--- src/rtl/approx_err_pkg.sv ---
// Shared state encoding, operand widths and helpers for the approximate-multiplier
// error accumulator (approx_err_acc and its err_calc_stage pipeline).
package approx_err_pkg;

  typedef enum logic [1:0] {
    IDLE,
    RUN,
    DRAIN,
    DONE
  } state_t;

  localparam int OP_W      = 8;
  localparam int PROD_W    = 16;
  localparam int DRAIN_CYC = 2;

  // Unsigned error distance between the exact and the approximate product.
  function automatic logic [PROD_W-1:0] abs_diff(input logic [PROD_W-1:0] x,
                                                 input logic [PROD_W-1:0] y);
    return (x >= y) ? (x - y) : (y - x);
  endfunction

endpackage

--- src/rtl/err_calc_stage.sv ---
// Two-stage pipeline: S1 captures an accepted sample, S2 holds its error distance
// and non-zero flag. APPROX_ERR_MAX_EN also forwards the operands alongside.
module err_calc_stage
  import approx_err_pkg::*;
(
  input  logic              clk,
  input  logic              rst,
  input  logic              accept,
  input  logic [OP_W-1:0]   a,
  input  logic [OP_W-1:0]   b,
  input  logic [PROD_W-1:0] prod8,
  output logic              out_valid,
  output logic [PROD_W-1:0] ed,
  output logic              nz
`ifdef APPROX_ERR_MAX_EN
  ,
  output logic [OP_W-1:0]   out_a,
  output logic [OP_W-1:0]   out_b
`endif
);

  logic              s1_valid;
  logic [OP_W-1:0]   s1_a;
  logic [OP_W-1:0]   s1_b;
  logic [PROD_W-1:0] s1_prod;
  logic [PROD_W-1:0] exact;
  logic [PROD_W-1:0] s1_ed;

  // S1 data only loads on accept so idle cycles do not disturb the registers.
  always_ff @(posedge clk or posedge rst) begin
    if (rst) begin
      s1_valid <= 1'b0;
      s1_a     <= '0;
      s1_b     <= '0;
      s1_prod  <= '0;
    end else begin
      s1_valid <= accept;
      if (accept) begin
        s1_a    <= a;
        s1_b    <= b;
        s1_prod <= prod8;
      end
    end
  end

  assign exact = PROD_W'(s1_a) * PROD_W'(s1_b);
  assign s1_ed = abs_diff(exact, s1_prod);

  always_ff @(posedge clk or posedge rst) begin
    if (rst) begin
      out_valid <= 1'b0;
      ed        <= '0;
      nz        <= 1'b0;
    end else begin
      out_valid <= s1_valid;
      if (s1_valid) begin
        ed <= s1_ed;
        nz <= (s1_ed != '0);
      end
    end
  end

`ifdef APPROX_ERR_MAX_EN
  always_ff @(posedge clk or posedge rst) begin
    if (rst) begin
      out_a <= '0;
      out_b <= '0;
    end else if (s1_valid) begin
      out_a <= s1_a;
      out_b <= s1_b;
    end
  end
`endif

endmodule

--- src/rtl/approx_err_acc.sv ---
// Error-statistics accumulator for an 8x8 approximate multiplier: run FSM, sample
// and error counters, saturating ED sum. Define APPROX_ERR_MAX_EN for max-ED tracking.
module approx_err_acc
  import approx_err_pkg::*;
#(
  parameter int CNT_W = 17,
  parameter int SUM_W = 33
) (
  input  logic              clk,
  input  logic              rst,
  input  logic              start,
  input  logic [CNT_W-1:0]  num_samples,
  input  logic              in_valid,
  output logic              in_ready,
  input  logic [OP_W-1:0]   a,
  input  logic [OP_W-1:0]   b,
  input  logic [PROD_W-1:0] prod8,
  output logic              busy,
  output logic              done,
  output logic [CNT_W-1:0]  sample_cnt,
  output logic [CNT_W-1:0]  err_cnt,
  output logic [SUM_W-1:0]  sum_ed
`ifdef APPROX_ERR_MAX_EN
  ,
  output logic [PROD_W-1:0] max_ed,
  output logic [OP_W-1:0]   max_a,
  output logic [OP_W-1:0]   max_b
`endif
);

  state_t            state;
  state_t            next_state;
  logic [1:0]        drain_cnt;
  logic [1:0]        next_drain;
  logic [CNT_W-1:0]  target;
  logic              accept;
  logic              start_go;
  logic              last_accept;
  logic              s2_valid;
  logic              s2_nz;
  logic [PROD_W-1:0] s2_ed;
  logic [SUM_W:0]    sum_wide;
  logic [SUM_W-1:0]  sum_sat;
`ifdef APPROX_ERR_MAX_EN
  logic [OP_W-1:0]   s2_a;
  logic [OP_W-1:0]   s2_b;
`endif

  assign accept      = in_valid && in_ready;
  assign start_go    = (state == IDLE) && start;
  assign last_accept = (sample_cnt + CNT_W'(1)) == target;

  err_calc_stage u_calc (
    .clk       (clk),
    .rst       (rst),
    .accept    (accept),
    .a         (a),
    .b         (b),
    .prod8     (prod8),
    .out_valid (s2_valid),
    .ed        (s2_ed),
    .nz        (s2_nz)
`ifdef APPROX_ERR_MAX_EN
    ,
    .out_a     (s2_a),
    .out_b     (s2_b)
`endif
  );

  // The final accept leaves RUN on the same edge so nothing more is taken in;
  // DRAIN then waits out the two pipeline stages before announcing done.
  always_comb begin
    next_state = state;
    next_drain = drain_cnt;
    case (state)
      IDLE: begin
        if (start) begin
          next_state = (num_samples == '0) ? DONE : RUN;
        end
      end
      RUN: begin
        if (accept && last_accept) begin
          next_state = DRAIN;
          next_drain = 2'(DRAIN_CYC - 1);
        end
      end
      DRAIN: begin
        if (drain_cnt == '0) begin
          next_state = DONE;
        end else begin
          next_drain = drain_cnt - 2'd1;
        end
      end
      DONE: begin
        next_state = IDLE;
      end
      default: begin
        next_state = IDLE;
      end
    endcase
  end

  always_ff @(posedge clk or posedge rst) begin
    if (rst) begin
      state     <= IDLE;
      drain_cnt <= '0;
      in_ready  <= 1'b0;
      busy      <= 1'b0;
      done      <= 1'b0;
    end else begin
      state     <= next_state;
      drain_cnt <= next_drain;
      in_ready  <= (next_state == RUN);
      busy      <= (next_state == RUN) || (next_state == DRAIN);
      done      <= (next_state == DONE);
    end
  end

  // One spare bit catches the carry so the sum clamps instead of wrapping.
  assign sum_wide = {1'b0, sum_ed} + (SUM_W + 1)'(s2_ed);
  assign sum_sat  = sum_wide[SUM_W] ? '1 : sum_wide[SUM_W-1:0];

  always_ff @(posedge clk or posedge rst) begin
    if (rst) begin
      target     <= '0;
      sample_cnt <= '0;
      err_cnt    <= '0;
      sum_ed     <= '0;
    end else if (start_go) begin
      target     <= num_samples;
      sample_cnt <= '0;
      err_cnt    <= '0;
      sum_ed     <= '0;
    end else begin
      if (accept) begin
        sample_cnt <= sample_cnt + CNT_W'(1);
      end
      if (s2_valid) begin
        err_cnt <= err_cnt + CNT_W'(s2_nz);
        sum_ed  <= sum_sat;
      end
    end
  end

`ifdef APPROX_ERR_MAX_EN
  // Strict greater-than keeps the first sample that reached the maximum.
  always_ff @(posedge clk or posedge rst) begin
    if (rst) begin
      max_ed <= '0;
      max_a  <= '0;
      max_b  <= '0;
    end else if (start_go) begin
      max_ed <= '0;
      max_a  <= '0;
      max_b  <= '0;
    end else if (s2_valid && (s2_ed > max_ed)) begin
      max_ed <= s2_ed;
      max_a  <= s2_a;
      max_b  <= s2_b;
    end
  end
`endif

endmodule

--- config.mk ---
export PLATFORM = ihp-sg13g2
export DESIGN_NAME = approx_err_acc
export DESIGN_NICKNAME = d
export VERILOG_FILES = /design/src/rtl/approx_err_pkg.sv /design/src/rtl/err_calc_stage.sv /design/src/rtl/approx_err_acc.sv
export SDC_FILE = /design/constraint.sdc
export NUM_CORES = 1
export LEC_CHECK = 0
export ABC_AREA = 0
export BUFFER_PORTS_ARGS = -buffer_cell sg13g2_buf_2
export CORE_MARGIN = 20
export CORE_UTILIZATION = 31
export CTS_BUF_LIST = sg13g2_buf_8 sg13g2_buf_16
export DETAILED_ROUTE_END_ITERATION = 7
export GPL_TIMING_DRIVEN = 0
export SYNTH_ARGS = -nofsm -noshare
export SYNTH_HDL_FRONTEND = slang
export SYNTH_SLANG_ARGS = --single-unit
--- constraint.sdc ---
create_clock -name clk -period 3.6 [get_ports clk]
set_input_delay 0.18 -clock clk [delete_from_list [all_inputs] [get_ports clk]]
set_output_delay 0.18 -clock clk [all_outputs]
set_load 0.005 [all_outputs]
==> results.toml, run 1 <==
[clock_network]
cts_buffers = 49
cts.path.max_buffers = 3
cts.sinks = 142
clkTransAtPathRegs_ns = 0.04
clkLatencyLatePin_ns = 0.38
cts-root-buf = "buf_8"
cts_tree = "done"
htree_levels = 5

[floorplan]
coreArea_mm2 = 0.0713
dieArea_mm2 = 0.0959
tap_cells = 0
start_util = 0.316
die_width_um = 310
ios = 123
rows = 70
fp.dieH_um = 310

[flow_run]
drv_cap = 0

[global_route]
grt_usage = 0.0754
grt_max_degree = 17
grt_pass1_vias = 12886
grt_pass1_wl_um = 87500
antenna_found_initial = 0
globalRouteOverflowTotal = 0

[min_path]
holdCritPathClass = "primary input to register"
whs_path_depth = 2
hold_end = "u_calc.s1_prod[14]"
min_from = "prod8[14]"

[setup_path]
regToRegStartpoint = "u_calc.s1_b[4]"
startpoint = "u_calc.s1_b[4]"
critPathCaptureType = "register"
critPathKind = "register to register"
r2r_end = "u_calc.ed[10]"
critical-path-slowest-cell = "a221oi_1"
cp.arrival_ns = 4.31
cp_max_fo = 8
critPathRequiredTime_ns = 3.85
cp-start-kind = "register"
crit_path_frequent_cell = "buf_16"
critPathBufInv = 13
r2r_cells = 33
reg2reg_setup_slack_ns = -0.46
cp_slowest_stage_delay_ns = 0.25
critPathTopFamily = "buffers and inverters"

[synthesis]
avgSynthCellArea_um2 = 13.6
ys_top_cells_by_area = "dfrbpq_1 31%, xnor2_1 7.2%, o21ai_1 6.4%, nand2_1 5.8%, mux2_1 5.7%"
synth_top_area_share = 0.309
synth.net_count = 1705
yosysUniqueCellTypes = 37
syn-instance-count = 1652
synthFlopType = "dfrbpq_1"
synth-seq-cells = 142
synth_seq_area_share = 0.309
synth_commonest_cells = "180 x nand2_1, 158 x o21ai_1, 150 x nor2_1"
yosys.area.top_type = "dfrbpq_1"
ys_warn_count = 1
synth_most_common_cell = "nand2_1"
syn-cell-area_mm2 = 0.0225

[detailed_routing]
num_vias = 13064
wl_per_cell_um = 26.3
vias_per_cell = 6.08
detail-route-antenna-nets = 0
drt_iter0_drc = 855
drc = 0
totalWireLength_um = 56500
firstDrtPassIters = 5

[cells_and_area]
antennaDiodeCount = 0
area_growth_syn_to_layout_pct = 26.8
layout-drive-gt1-share = 0.167
seqCellArea_mm2 = 0.00696
fin_cells = 2148
multiInputGateArea_mm2 = 0.0134
filler_cell_count = 4498
final_nets = 2189

[sta]
max_freq_mhz = 246
tns_ns = -6.07
fin_crit_ns = 4.06
setup_viol_count_final = 15
fin_crit_sh = 1.13
slew_viol_final = 0
slew_headroom = 0.862
worst_slack_ns = -0.460
fin_skew_ns = 0.0125
drv_fanout = 1
rsz0062_at_grt = "yes"
worstMarginPinSlew_ns = 0.347
hold_viol_final = 0

[placement]
place_congestion = 0.546
hpwl_um = 42500
port_buffers = 122
dp_cells = 1864

[status]
status = "finished, violations left"
violations = "max-fanout violations, negative setup slack"
## worst max path at each step
| stage | end | slack, ns | cells after the start |
|---|---|---|---|
| 4_1_cts | u_calc.ed[11] | -0.36 | 33 |
| 3_5_place_dp | u_calc.ed[11] | -1.56 | 35 |
| 6_report | u_calc.ed[10] | -0.46 | 33 |
| 2_1_floorplan | u_calc.ed[10] | 0.07 | 28 |
| 3_3_place_gp | u_calc.s1_prod[8] | -0.40 | 2 |
| 5_1_grt | u_calc.ed[12] | -0.72 | 32 |
## repair_timing
action,CTS,global route
pin swaps,70,43
gates cloned,0,0
endpoints found under the hold margin,44,0
hold buffers,44,0
endpoints found under the setup margin,16,36
setup buffers,156,38
gates resized for setup,99,28
## cell usage in the layout, fill, tap and decap left out, types with 2 or more instances in the layout
cell type      count
nand3b_1          17
nor4_1            12
nor4_2             8
and3_1            23
mux2_1            71
nor2_1           141
a21oi_2           12
buf_1            323
inv_1             74
dfrbpq_1         138
nor3_2             6
or3_1             13
or4_1              4
dlygate4sd3_1     44
dfrbpq_2           4
nand2_1          173
buf_8             58
and2_1            43
buf_4             33
a221oi_1          23
nand2_2           12
xor2_1            63
nand3_1           46
nor2b_1           21
mux2_2             2
buf_2            184
xnor2_1          112
nor3_1            37
buf_16            27
nand4_1           21
nand2b_1          33
o21ai_1          158
a21o_1            24
dlygate4sd2_1      2
or2_1             31
a22oi_1           34
nor2_2            11
and4_1            15
a21oi_1           94
## flip-flops by register name, summed over array words and instances, names as in the netlist
name / count
sum_ed: 33
err_cnt: 17
sample_cnt: 17
target: 17
u_calc.ed: 16
u_calc.s1_prod: 16
u_calc.s1_a: 8
u_calc.s1_b: 8
drain_cnt: 2
state: 2
busy: 1
done: 1
in_ready: 1
u_calc.nz: 1
u_calc.out_valid: 1
u_calc.s1_valid: 1
## routing by layer
layer / wire length (um) / GRT usage / up-vias
Metal5: 1 / 0 / -
Metal4: 3120 / 0.00520 / 2
Metal3: 24500 / 0.119 / 451
Metal2: 28900 / 0.185 / 5965
Metal1: - / - / 6646
## kinds of logic after synthesis
family,Yosys count,synth area share
and+or+nand+nor,667,0.261
AOI/OAI and AO/OA,346,0.153
buffers and inverters,249,0.106
xor gates and xnor gates,175,0.113
DFF,142,0.309
muxes,73,0.0589
## per-stage QoR
step	hold slack (ns)	cell area, um2	setup slack, ns	util
after floorplan	0.195	22500	0.0661	-
after global placement	0.200	23600	-0.402	0.332
after detailed placement	0.206	24300	-1.56	0.341
after CTS	0.00119	28300	-0.358	0.397
after global routing	0.000744	28600	-0.724	0.401
final	0.0253	28600	-0.460	0.401
## final cells by class
type                            instances  area share
Timing Repair Buffer                  445       0.151
Multi-Input combinational cell       1261       0.468
Buffer                                177      0.0701
Clock inverter                         14     0.00267
Sequential cell                       142       0.244
Inverter                               60      0.0114
Clock buffer                           49      0.0526
Power of run 1 is left out: the tool's default activity adds up to more than one toggle a clock period on the data nets, which glitch-free logic cannot reach.
==> run 2: changes to the inputs <==
- RECOVER_POWER: not set -> 100
==> results.toml, run 2 (same netlist as run 1, synthesis figures left out) <==
[status]
status = "finished, violations left"
violations = "max-fanout violations, negative setup slack"

[placement]
port_buffers = 122
hpwl_um = 42500
place_congestion = 0.546
place_area_mm2 = 0.0243

[clock_network]
cts.sinks = 142
clkTransAtPathRegs_ns = 0.04
cts-root-buf = "buf_8"
htree_levels = 5
cts_buffers = 49
cts.path.max_buffers = 3
clkLatencyLatePin_ns = 0.38
cts_tree = "done"

[detailed_routing]
num_vias = 13051
totalWireLength_um = 56400
drt_iter0_drc = 861
wl_metal3_um = 24500
firstDrtPassIters = 4
wl_metal2_um = 28900
drc = 0
wl_metal4_um = 3000
detail-route-antenna-nets = 0
vias_per_cell = 6.08
wl_per_cell_um = 26.2

[sta]
tns_ns = -6.38
fin_crit_ns = 4.08
hold_viol_final = 0
fin_skew_ns = 0.0126
slew_viol_final = 0
slew_headroom = 0.863
setup_viol_count_final = 15
max_freq_mhz = 245
fin_crit_sh = 1.13
rsz0062_at_grt = "yes"
worst_slack_ns = -0.481
drv_fanout = 1
worstMarginPinSlew_ns = 0.344

[floorplan]
fp.dieH_um = 310
ios = 123
start_util = 0.316
coreArea_mm2 = 0.0713
dieArea_mm2 = 0.0959
rows = 70
tap_cells = 0
die_width_um = 310

[cells_and_area]
seqCellArea_mm2 = 0.00696
multiInputGateArea_mm2 = 0.0134
final_cell_mix = "394 x buf_1, 173 x nand2_1, 158 x o21ai_1"
layout-drive-gt1-share = 0.133
final_nets = 2189
final_common_cell = "buf_1"
filler_cell_count = 4529
final_util = 0.399
regMostFlops = "sum_ed"
final_area_mm2 = 0.0284
largest_reg_flops = 33
area_growth_syn_to_layout_pct = 26.2
antennaDiodeCount = 0

[min_path]
holdCritPathClass = "primary input to register"

[setup_path]
critical-path-slowest-cell = "or4_1"
cp_slowest_stage_delay_ns = 0.26
cp.arrival_ns = 4.33
critPathCaptureType = "register"
critPathRequiredTime_ns = 3.85
critPathBufInv = 14
critPathTopFamily = "buffers and inverters"
crit_path_frequent_cell = "buf_16"
cp-start-kind = "register"
critPathKind = "register to register"
cp_max_fo = 6

[global_route]
grt_usage = 0.0754
grt_pass1_wl_um = 87500
globalRouteOverflowTotal = 0
antenna_found_initial = 0
grt_max_degree = 17
grt_pass1_vias = 12886

[flow_run]
drv_cap = 0
run 2: cell type report:
| cell class | count | area share |
|---|---|---|
| Multi-Input combinational cell | 1261 | 0.470 |
| Sequential cell | 142 | 0.245 |
| Timing Repair Buffer | 445 | 0.148 |
| Buffer | 177 | 0.0704 |
| Clock buffer | 49 | 0.0529 |
| Inverter | 60 | 0.0115 |
| Clock inverter | 14 | 0.00268 |
run 2: routing by layer:
metal,share of wire,track usage
Metal5,0,0
Metal2,0.51,0.185
Metal3,0.43,0.119
Metal4,0.053,0.00520
run 2: path summary, 6_finish.rpt:
path | startpoint | to | slack (ns) | cells past startpoint
setup / recovery | u_calc.s1_b[4] | u_calc.ed[12] | -0.48 | 33
hold / removal | prod8[14] | u_calc.s1_prod[14] | 0.02 | 2
setup reg to reg | u_calc.s1_b[4] | u_calc.ed[12] | -0.48 | 33
hold reg to reg | u_calc.s1_valid | u_calc.out_valid | 0.22 | 0
max in group asynchronous | rst | u_calc.s1_prod[4] | 2.41 | 6
min in group asynchronous | rst | sum_ed[22] | 0.46 | 4
run 2: repair_timing:
action,CTS,global route
hold endpoints to repair,44,0
hold buffers,44,0
endpoints found under the setup margin,16,36
pin swaps,70,43
setup buffers,156,38
resized for setup,99,28
run 2: worst reg2reg max path: cells and delay by family (launching register included):
| kind | cells | stage delay [ns] |
|---|---|---|
| buffers and inverters | 14 | 1.27 |
| AOI/OAI and AO/OA | 9 | 1.08 |
| and+or+nand+nor | 7 | 1.00 |
| xor gates and xnor gates | 2 | 0.26 |
| DFF | 1 | 0.20 |
| muxes | 1 | 0.15 |
run 2: through the flow:
step                      instances  hold WS (ns)  worst slack [ns]
after floorplan                1652         0.195            0.0661
after global placement         1774         0.200            -0.402
after detailed placement       1864         0.206             -1.56
after CTS                      2120       0.00119            -0.358
after global routing           2148      0.000744            -0.724
final                          2148        0.0182            -0.481
Power of run 2 is left out for the same reason.
